File: config.mk
export PLATFORM = ihp-sg13g2
export DESIGN_NAME = rv32_mem_stage
export DESIGN_NICKNAME = d
export VERILOG_FILES = /design/src/rtl/rv32_types.sv /design/src/rtl/rv32_store_align.sv /design/src/rtl/rv32_mem_stage.sv
export SDC_FILE = /design/constraint.sdc
export NUM_CORES = 1
export LEC_CHECK = 0
export ABC_AREA = 1
export BUFFER_PORTS_ARGS = -buffer_cell sg13g2_buf_2
export CAP_MARGIN = 5
export CORE_MARGIN = 18
export CORE_UTILIZATION = 56
export CTS_BUF_LIST = sg13g2_buf_4 sg13g2_buf_8
export CTS_CLUSTER_SIZE = 5
export DETAILED_ROUTE_END_ITERATION = 10
export GPL_TIMING_DRIVEN = 1
export PLACE_DENSITY = 0.95
export SETUP_SLACK_MARGIN = 0.2
export SYNTH_ARGS = -nofsm -noshare
export SYNTH_HDL_FRONTEND = slang
export SYNTH_SLANG_ARGS = --single-unit
File: constraint.sdc
create_clock -name clk -period 6.4 [get_ports clk]
set_input_delay 0.32 -clock clk [delete_from_list [all_inputs] [get_ports clk]]
set_output_delay 0.32 -clock clk [all_outputs]
set_load 0.02 [all_outputs]
File: src/rtl/rv32_types.sv
// Shared rv32 pipeline types: memory-op encoding (shared with writeback),
// data-memory FSM states, and the execute->mem / mem->wb buffer structs.
package rv32_types;

  typedef enum logic [3:0] {
    MEM_NONE,
    MEM_LB,
    MEM_LH,
    MEM_LW,
    MEM_LBU,
    MEM_LHU,
    MEM_SB,
    MEM_SH,
    MEM_SW
  } mem_op_t;

  typedef enum logic {
    DMEM_IDLE,
    DMEM_WAIT_GNT
  } dmem_state_t;

  typedef struct packed {
    mem_op_t    mem_op;
    logic [4:0] rd;
    logic       register_wb;
  } decoded_instr_t;

  typedef struct packed {
    logic           valid;
    logic [31:0]    pc;
    decoded_instr_t decoded_instr;
    logic [31:0]    alu_result;
    logic [31:0]    mem_addr;
    logic [31:0]    rs2_data;
  } exec_mem_buffer_t;

  // byte_off is kept so writeback can extract/extend the loaded lane.
  typedef struct packed {
    logic        valid;
    logic        register_wb;
    logic [4:0]  rd;
    mem_op_t     mem_op;
    logic [31:0] pc;
    logic [31:0] alu_result;
    logic [1:0]  byte_off;
  } mem_wb_buffer_t;

  function automatic logic is_store(input mem_op_t op);
    return (op == MEM_SB) || (op == MEM_SH) || (op == MEM_SW);
  endfunction

  // Builds the writeback record; kill_wb suppresses the register write.
  function automatic mem_wb_buffer_t to_wb(input logic valid, input logic [31:0] pc,
                                           input decoded_instr_t di, input logic [31:0] alu,
                                           input logic [1:0] off, input logic kill_wb);
    mem_wb_buffer_t w;
    w             = '0;
    w.valid       = valid;
    w.register_wb = di.register_wb & ~kill_wb;
    w.rd          = di.rd;
    w.mem_op      = di.mem_op;
    w.pc          = pc;
    w.alu_result  = alu;
    w.byte_off    = off;
    return w;
  endfunction

endpackage

File: src/rtl/rv32_store_align.sv
// Store lane alignment: mem_op + byte offset + rs2 -> byte enables, replicated
// write data and a natural-alignment violation flag. Lanes below the byte
// offset are masked off, so a misaligned access degrades to an in-word partial.
module rv32_store_align
  import rv32_types::*;
(
  input  mem_op_t     mem_op_i,
  input  logic [1:0]  byte_off_i,
  input  logic [31:0] rs2_i,
  output logic [3:0]  be_o,
  output logic [31:0] wdata_o,
  output logic        misaligned_o
);

  logic [3:0] lane_mask;
  assign lane_mask = 4'hF << byte_off_i;

  // Lane selection and data replication per access size.
  always_comb begin
    be_o         = 4'h0;
    wdata_o      = rs2_i;
    misaligned_o = 1'b0;
    case (mem_op_i)
      MEM_SB: begin
        be_o    = 4'b0001 << byte_off_i;
        wdata_o = {4{rs2_i[7:0]}};
      end
      MEM_SH: begin
        be_o         = (4'b0011 << {byte_off_i[1], 1'b0}) & lane_mask;
        wdata_o      = {2{rs2_i[15:0]}};
        misaligned_o = byte_off_i[0];
      end
      MEM_SW: begin
        be_o         = lane_mask;
        misaligned_o = |byte_off_i;
      end
      MEM_LB, MEM_LBU: be_o = 4'hF;
      MEM_LH, MEM_LHU: begin
        be_o         = 4'hF;
        misaligned_o = byte_off_i[0];
      end
      MEM_LW: begin
        be_o         = 4'hF;
        misaligned_o = |byte_off_i;
      end
      default: ;
    endcase
  end

endmodule

File: src/rtl/rv32_mem_stage.sv
// rv32 memory stage: issues dmem req/gnt transactions, holds the request
// stable while waiting for grant (stalling upstream and inserting bubbles),
// and registers the instruction into mem_wb_buff.
// Optional: RV32_MEM_MISALIGN_TRAP_EN suppresses misaligned accesses and
// reports them on misalign_trap/misalign_addr instead.
module rv32_mem_stage
  import rv32_types::*;
#(
  parameter int STALL_CNT_W = 32
) (
  input  logic                   clk,
  input  logic                   resetn,
  input  exec_mem_buffer_t       exec_mem_buff,
  output mem_wb_buffer_t         mem_wb_buff,
  output logic                   mem_stall,
  output logic                   dmem_req,
  output logic                   dmem_we,
  output logic [3:0]             dmem_be,
  output logic [31:0]            dmem_addr,
  output logic [31:0]            dmem_wdata,
  input  logic                   dmem_gnt,
  output logic [STALL_CNT_W-1:0] dmem_stall_cnt
`ifdef RV32_MEM_MISALIGN_TRAP_EN
  ,
  output logic                   misalign_trap,
  output logic [31:0]            misalign_addr
`endif
);

`ifdef RV32_MEM_MISALIGN_TRAP_EN
  localparam bit TrapEn = 1'b1;
`else
  localparam bit TrapEn = 1'b0;
`endif

  dmem_state_t              state_q, state_d;
  mem_wb_buffer_t           wb_q, wb_d;
  mem_wb_buffer_t           hold_wb_q, hold_wb_d;
  logic                     hold_we_q, hold_we_d;
  logic [3:0]               hold_be_q, hold_be_d;
  logic [31:0]              hold_addr_q, hold_addr_d;
  logic [31:0]              hold_wdata_q, hold_wdata_d;
  logic [STALL_CNT_W-1:0]   cnt_q, cnt_d;

  mem_op_t     in_op;
  logic        in_mem, in_trap, in_req;
  logic [3:0]  al_be;
  logic [31:0] al_wdata;
  logic        al_mis;
  logic        req_raw;
  mem_wb_buffer_t in_wb;

  assign in_op   = exec_mem_buff.decoded_instr.mem_op;
  assign in_mem  = exec_mem_buff.valid && (in_op != MEM_NONE);
  assign in_trap = TrapEn && in_mem && al_mis;
  assign in_req  = in_mem && !in_trap;
  assign in_wb   = to_wb(exec_mem_buff.valid, exec_mem_buff.pc, exec_mem_buff.decoded_instr,
                         exec_mem_buff.alu_result, exec_mem_buff.mem_addr[1:0], in_trap);

  rv32_store_align u_align (
    .mem_op_i    (in_op),
    .byte_off_i  (exec_mem_buff.mem_addr[1:0]),
    .rs2_i       (exec_mem_buff.rs2_data),
    .be_o        (al_be),
    .wdata_o     (al_wdata),
    .misaligned_o(al_mis)
  );

  // Next-state, request drive and writeback selection.
  always_comb begin
    state_d      = state_q;
    wb_d         = '0;
    hold_wb_d    = hold_wb_q;
    hold_we_d    = hold_we_q;
    hold_be_d    = hold_be_q;
    hold_addr_d  = hold_addr_q;
    hold_wdata_d = hold_wdata_q;
    req_raw      = 1'b0;
    dmem_we      = 1'b0;
    dmem_be      = 4'h0;
    dmem_addr    = 32'h0;
    dmem_wdata   = 32'h0;
    mem_stall    = 1'b0;
    case (state_q)
      DMEM_IDLE: begin
        if (exec_mem_buff.valid) wb_d = in_wb;
        if (in_req) begin
          req_raw    = 1'b1;
          dmem_we    = is_store(in_op);
          dmem_be    = al_be;
          dmem_addr  = {exec_mem_buff.mem_addr[31:2], 2'b00};
          dmem_wdata = al_wdata;
          if (!dmem_gnt) begin
            state_d      = DMEM_WAIT_GNT;
            mem_stall    = 1'b1;
            wb_d         = '0;
            hold_wb_d    = in_wb;
            hold_we_d    = is_store(in_op);
            hold_be_d    = al_be;
            hold_addr_d  = {exec_mem_buff.mem_addr[31:2], 2'b00};
            hold_wdata_d = al_wdata;
          end
        end
      end
      DMEM_WAIT_GNT: begin
        req_raw    = 1'b1;
        dmem_we    = hold_we_q;
        dmem_be    = hold_be_q;
        dmem_addr  = hold_addr_q;
        dmem_wdata = hold_wdata_q;
        if (dmem_gnt) begin
          state_d = DMEM_IDLE;
          wb_d    = hold_wb_q;
        end else begin
          mem_stall = 1'b1;
        end
      end
      default: state_d = DMEM_IDLE;
    endcase
  end

  // Request is forced low while reset is asserted, without waiting for a clock.
  assign dmem_req = req_raw && resetn;

  // Saturating grant-wait counter.
  always_comb begin
    cnt_d = cnt_q;
    if (dmem_req && !dmem_gnt && (cnt_q != {STALL_CNT_W{1'b1}})) cnt_d = cnt_q + 1'b1;
  end

  // State, writeback buffer, hold registers and counter.
  always_ff @(posedge clk or negedge resetn) begin
    if (!resetn) begin
      state_q      <= DMEM_IDLE;
      wb_q         <= '0;
      hold_wb_q    <= '0;
      hold_we_q    <= 1'b0;
      hold_be_q    <= 4'h0;
      hold_addr_q  <= 32'h0;
      hold_wdata_q <= 32'h0;
      cnt_q        <= '0;
    end else begin
      state_q      <= state_d;
      wb_q         <= wb_d;
      hold_wb_q    <= hold_wb_d;
      hold_we_q    <= hold_we_d;
      hold_be_q    <= hold_be_d;
      hold_addr_q  <= hold_addr_d;
      hold_wdata_q <= hold_wdata_d;
      cnt_q        <= cnt_d;
    end
  end

  assign mem_wb_buff    = wb_q;
  assign dmem_stall_cnt = cnt_q;

`ifdef RV32_MEM_MISALIGN_TRAP_EN
  logic        trap_q;
  logic [31:0] trap_addr_q;

  // One-cycle trap pulse aligned with the trapping instruction reaching writeback.
  always_ff @(posedge clk or negedge resetn) begin
    if (!resetn) begin
      trap_q      <= 1'b0;
      trap_addr_q <= 32'h0;
    end else begin
      trap_q      <= in_trap && (state_q == DMEM_IDLE);
      trap_addr_q <= (in_trap && (state_q == DMEM_IDLE)) ? exec_mem_buff.mem_addr : 32'h0;
    end
  end

  assign misalign_trap = trap_q;
  assign misalign_addr = trap_addr_q;
`endif

endmodule

==> results.sh <==
export IMPL_status="finished clean"
export IMPL_drc=0
export IMPL_synthTopCellsByArea="dfrbpq_1 60%, o21ai_1 11%, nand2_1 8.5%, inv_1 4.9%, a21oi_1 4.0%"
export IMPL_grt_overflow_total=0
export IMPL_cts_setup_buffers=0
export IMPL_maxSlewHeadroom_pct=79.5
export IMPL_yosysTopAreaCell="dfrbpq_1"
export IMPL_initial_core_util_pct=57.3
export IMPL_hpwl_um=37100
export IMPL_gp_congestion=0.588
export IMPL_maxCapViolCount=0
export IMPL_seqCellArea_um2=12400
export IMPL_taps=0
export IMPL_grt_use_total_pct=11.4
export IMPL_die_h_um=229
export IMPL_reg2reg_depth=18
export IMPL_synth_warnings=1
export IMPL_crit_fanout=8
export IMPL_grt_pass1_vias=10247
export IMPL_timing_final_max_slew_violations=0
export IMPL_worstPathRequired_ns=6.55
export IMPL_clockRootBuffer="buf_8"
export IMPL_fillers=1604
export IMPL_core_area_um2=36400
export IMPL_ctsHoldBuffers=0
export IMPL_grt_pass1_wl_um=70800
export IMPL_synth_top_area_share_pct=59.6
export IMPL_fin_area_um2=25600
export IMPL_drt_iter0_markers=687
export IMPL_fmax_mhz=314
export IMPL_seq_area_frac_synth_pct=59.6
export IMPL_drive_gt1_share_pct=23.0
export IMPL_syn_to_final_growth_pct=22.6
export IMPL_grt_max_degree=9
export IMPL_die_area_um2=52400
export IMPL_power_total_uw=4200
export IMPL_critical_path_class="reg2reg"
export IMPL_r2r_start="dmem_stall_cnt[0]"
export IMPL_clock_skew_ns=0.00884
export IMPL_cp_end_kind="flip-flop"
export IMPL_rsz0062_at_grt="no"
export IMPL_synth_distinct_cells=26
export IMPL_detail_route_antenna_nets=0
export IMPL_hold_depth=3
export IMPL_dpl_cell_area_um2=24000
export IMPL_drv_fanout=0
export IMPL_syn_inst=1295
export IMPL_final_hold_violation_count=0
export IMPL_viasPerCell=5.98
export IMPL_holdPathEnd="hold_addr_q[16]"
export IMPL_hold_path_class="in2reg"
export IMPL_antenna_found_initial=0
export IMPL_firstDrtPassIters=4
export IMPL_clk_pin_slew_worst_paths_ns=0.03
export IMPL_clk_path_buf_depth=3
export IMPL_period_share_pct=49.7
export IMPL_timing_rr_end="dmem_stall_cnt[4]"
export IMPL_synth_top_flop_cell="dfrbpq_1"
export IMPL_p_leak_uw=0.868
export IMPL_final_setup_tns_ns=0
export IMPL_critPathArrivalTime_ns=3.34
export IMPL_cp_start_kind="flip-flop"
export IMPL_ys_ff_latch=254
export IMPL_rows=50
export IMPL_cts_buffers=60
export IMPL_synth_avg_cell_area_um2=16.1
export IMPL_multi_input_area_um2=6670
export IMPL_synth_most_common_cell="dfrbpq_1"
export IMPL_die_w_um=229
export IMPL_pwr_density_cell_nw_per_um2=164
export IMPL_cts_htree_levels=3
export IMPL_cts_sinks=254
export IMPL_setup_violations_final=0
export IMPL_hold_start="exec_mem_buff[48]"
export IMPL_tritoncts="built"
export IMPL_routed_wl_um=46500
export IMPL_synthTopCellsByCount="254 x dfrbpq_1, 253 x o21ai_1, 243 x nand2_1"
export IMPL_ir_worst_vdd_mv=3.68
export IMPL_wl_per_cell_um=26.7
export IMPL_period_minus_slack_ns=3.18
export IMPL_synth_area_um2=20900
export IMPL_ctsResizeCount=0
export IMPL_io_buffers=319
export IMPL_finish_net_count=1880
export IMPL_worst_slew_pin_slew_ns=0.515
export IMPL_clk_latency_ns=0.29
export IMPL_n_antenna_cell=0
export IMPL_reg2reg_slack_ns=3.22
export IMPL_via_count=10424
export IMPL_ios=322
==> cells by family (layout without fill, tap and decap cells) <==
logic type | count (synthesis) | in the layout | share of synthesized area (%)
AND/OR/NAND/NOR | 389 | 389 | 14.2
AO/OA/AOI/OAI | 359 | 359 | 15.8
buffers and inverters | 264 | 710 | 8.37
flip-flops | 254 | 254 | 59.6
XOR/XNOR | 28 | 28 | 1.95
other | 1 | 2 | 0.0348
==> flip-flops by register name, indices dropped and copies added (netlist names) <==
signal          flops
dmem_stall_cnt     32
hold_addr_q        30
hold_be_q           4
hold_wb_q          77
hold_wdata_q       32
hold_we_q           1
mem_wb_buff        77
state_q             1
==> cell type report <==
type                       instances  area share (%)
multi-input combinational        776            26.1
tie                                2          0.0568
clock buffer                      65            6.00
sequential                       254            48.7
clock inverter                     1          0.0213
inverter                         188            4.00
timing repair buffer             456            15.2
==> worst max path at each step <==
| stage | start | to | slack (ns) | cells after the start |
|---|---|---|---|---|
| floorplan | dmem_stall_cnt[0] | dmem_stall_cnt[16] | 3.94 | 18 |
| global placement | dmem_stall_cnt[0] | dmem_stall_cnt[1] | 3.54 | 18 |
| detailed placement | dmem_stall_cnt[0] | dmem_stall_cnt[4] | 3.25 | 18 |
| CTS | dmem_stall_cnt[0] | dmem_stall_cnt[4] | 3.23 | 18 |
| global route | dmem_stall_cnt[0] | dmem_stall_cnt[4] | 2.89 | 18 |
| finish | dmem_stall_cnt[0] | dmem_stall_cnt[4] | 3.22 | 18 |
==> report_power, final <==
| part | switching [µW] | internal, µW |
|---|---|---|
| Combinational | 322 | 190 |
| Sequential | 82.3 | 2430 |
| Clock | 440 | 743 |
==> stage by stage <==
| stage | util [%] | setup WS (ns) | hold WS, ns | cells |
|---|---|---|---|---|
| after global placement | 66.1 | 3.54 | 0.274 | 1676 |
| after floorplan | - | 3.94 | 0.268 | 1296 |
| after CTS | 70.3 | 3.23 | 0.195 | 1742 |
| after global routing | 70.3 | 2.89 | 0.190 | 1742 |
| after detailed placement | 66.1 | 3.25 | 0.280 | 1676 |
| final | 70.3 | 3.22 | 0.217 | 1742 |
==> cell usage in the layout (no fill, tap or decap) <==
cell type / Yosys / layout
buf_2: 0 / 319
dfrbpq_1: 254 / 254
o21ai_1: 253 / 253
nand2_1: 243 / 243
inv_1: 188 / 189
buf_1: 69 / 137
nor2_1: 105 / 105
a21oi_1: 91 / 91
buf_8: 3 / 65
xnor2_1: 27 / 27
nand2_2: 9 / 9
nand3_1: 8 / 8
a21o_1: 8 / 8
a22oi_1: 7 / 7
nor3_1: 6 / 6
nor3_2: 4 / 4
nand4_1: 4 / 4
and2_1: 3 / 3
nand2b_1: 2 / 2
nor2b_1: 2 / 2
tielo: 1 / 2
nor2b_2: 1 / 1
nor2_2: 1 / 1
nand2b_2: 1 / 1
xor2_1: 1 / 1
==> worst max-delay path, cell delays in order, from the launching register on <==
cell and delay (ns):
dfrbpq_1 0.24, nand2_2 0.10, nor3_2 0.13, nand4_1 0.22, nor3_2 0.17, nand4_1 0.25
nor3_2 0.16, nand4_1 0.24, nor3_2 0.18, nand3_1 0.25, nor2b_2 0.10, nand3_1 0.21
nor2_2 0.14, nand2b_2 0.07, nand2_2 0.09, buf_1 0.18, buf_1 0.18, nand2_1 0.07
o21ai_1 0.05
==> metal layers <==
layer / vias to the layer above / share of wire [%] / routed length [µm] / global-route usage (%)
Metal1: 5202 / - / - / -
Metal2: 4863 / 55 / 25600 / 30.1
Metal3: 357 / 41 / 19000 / 16.3
Metal4: 2 / 4.2 / 1940 / 0.585
Metal5: - / 0.015 / 7 / 0
No activity file was read; power rests on OpenSTA's default activity.
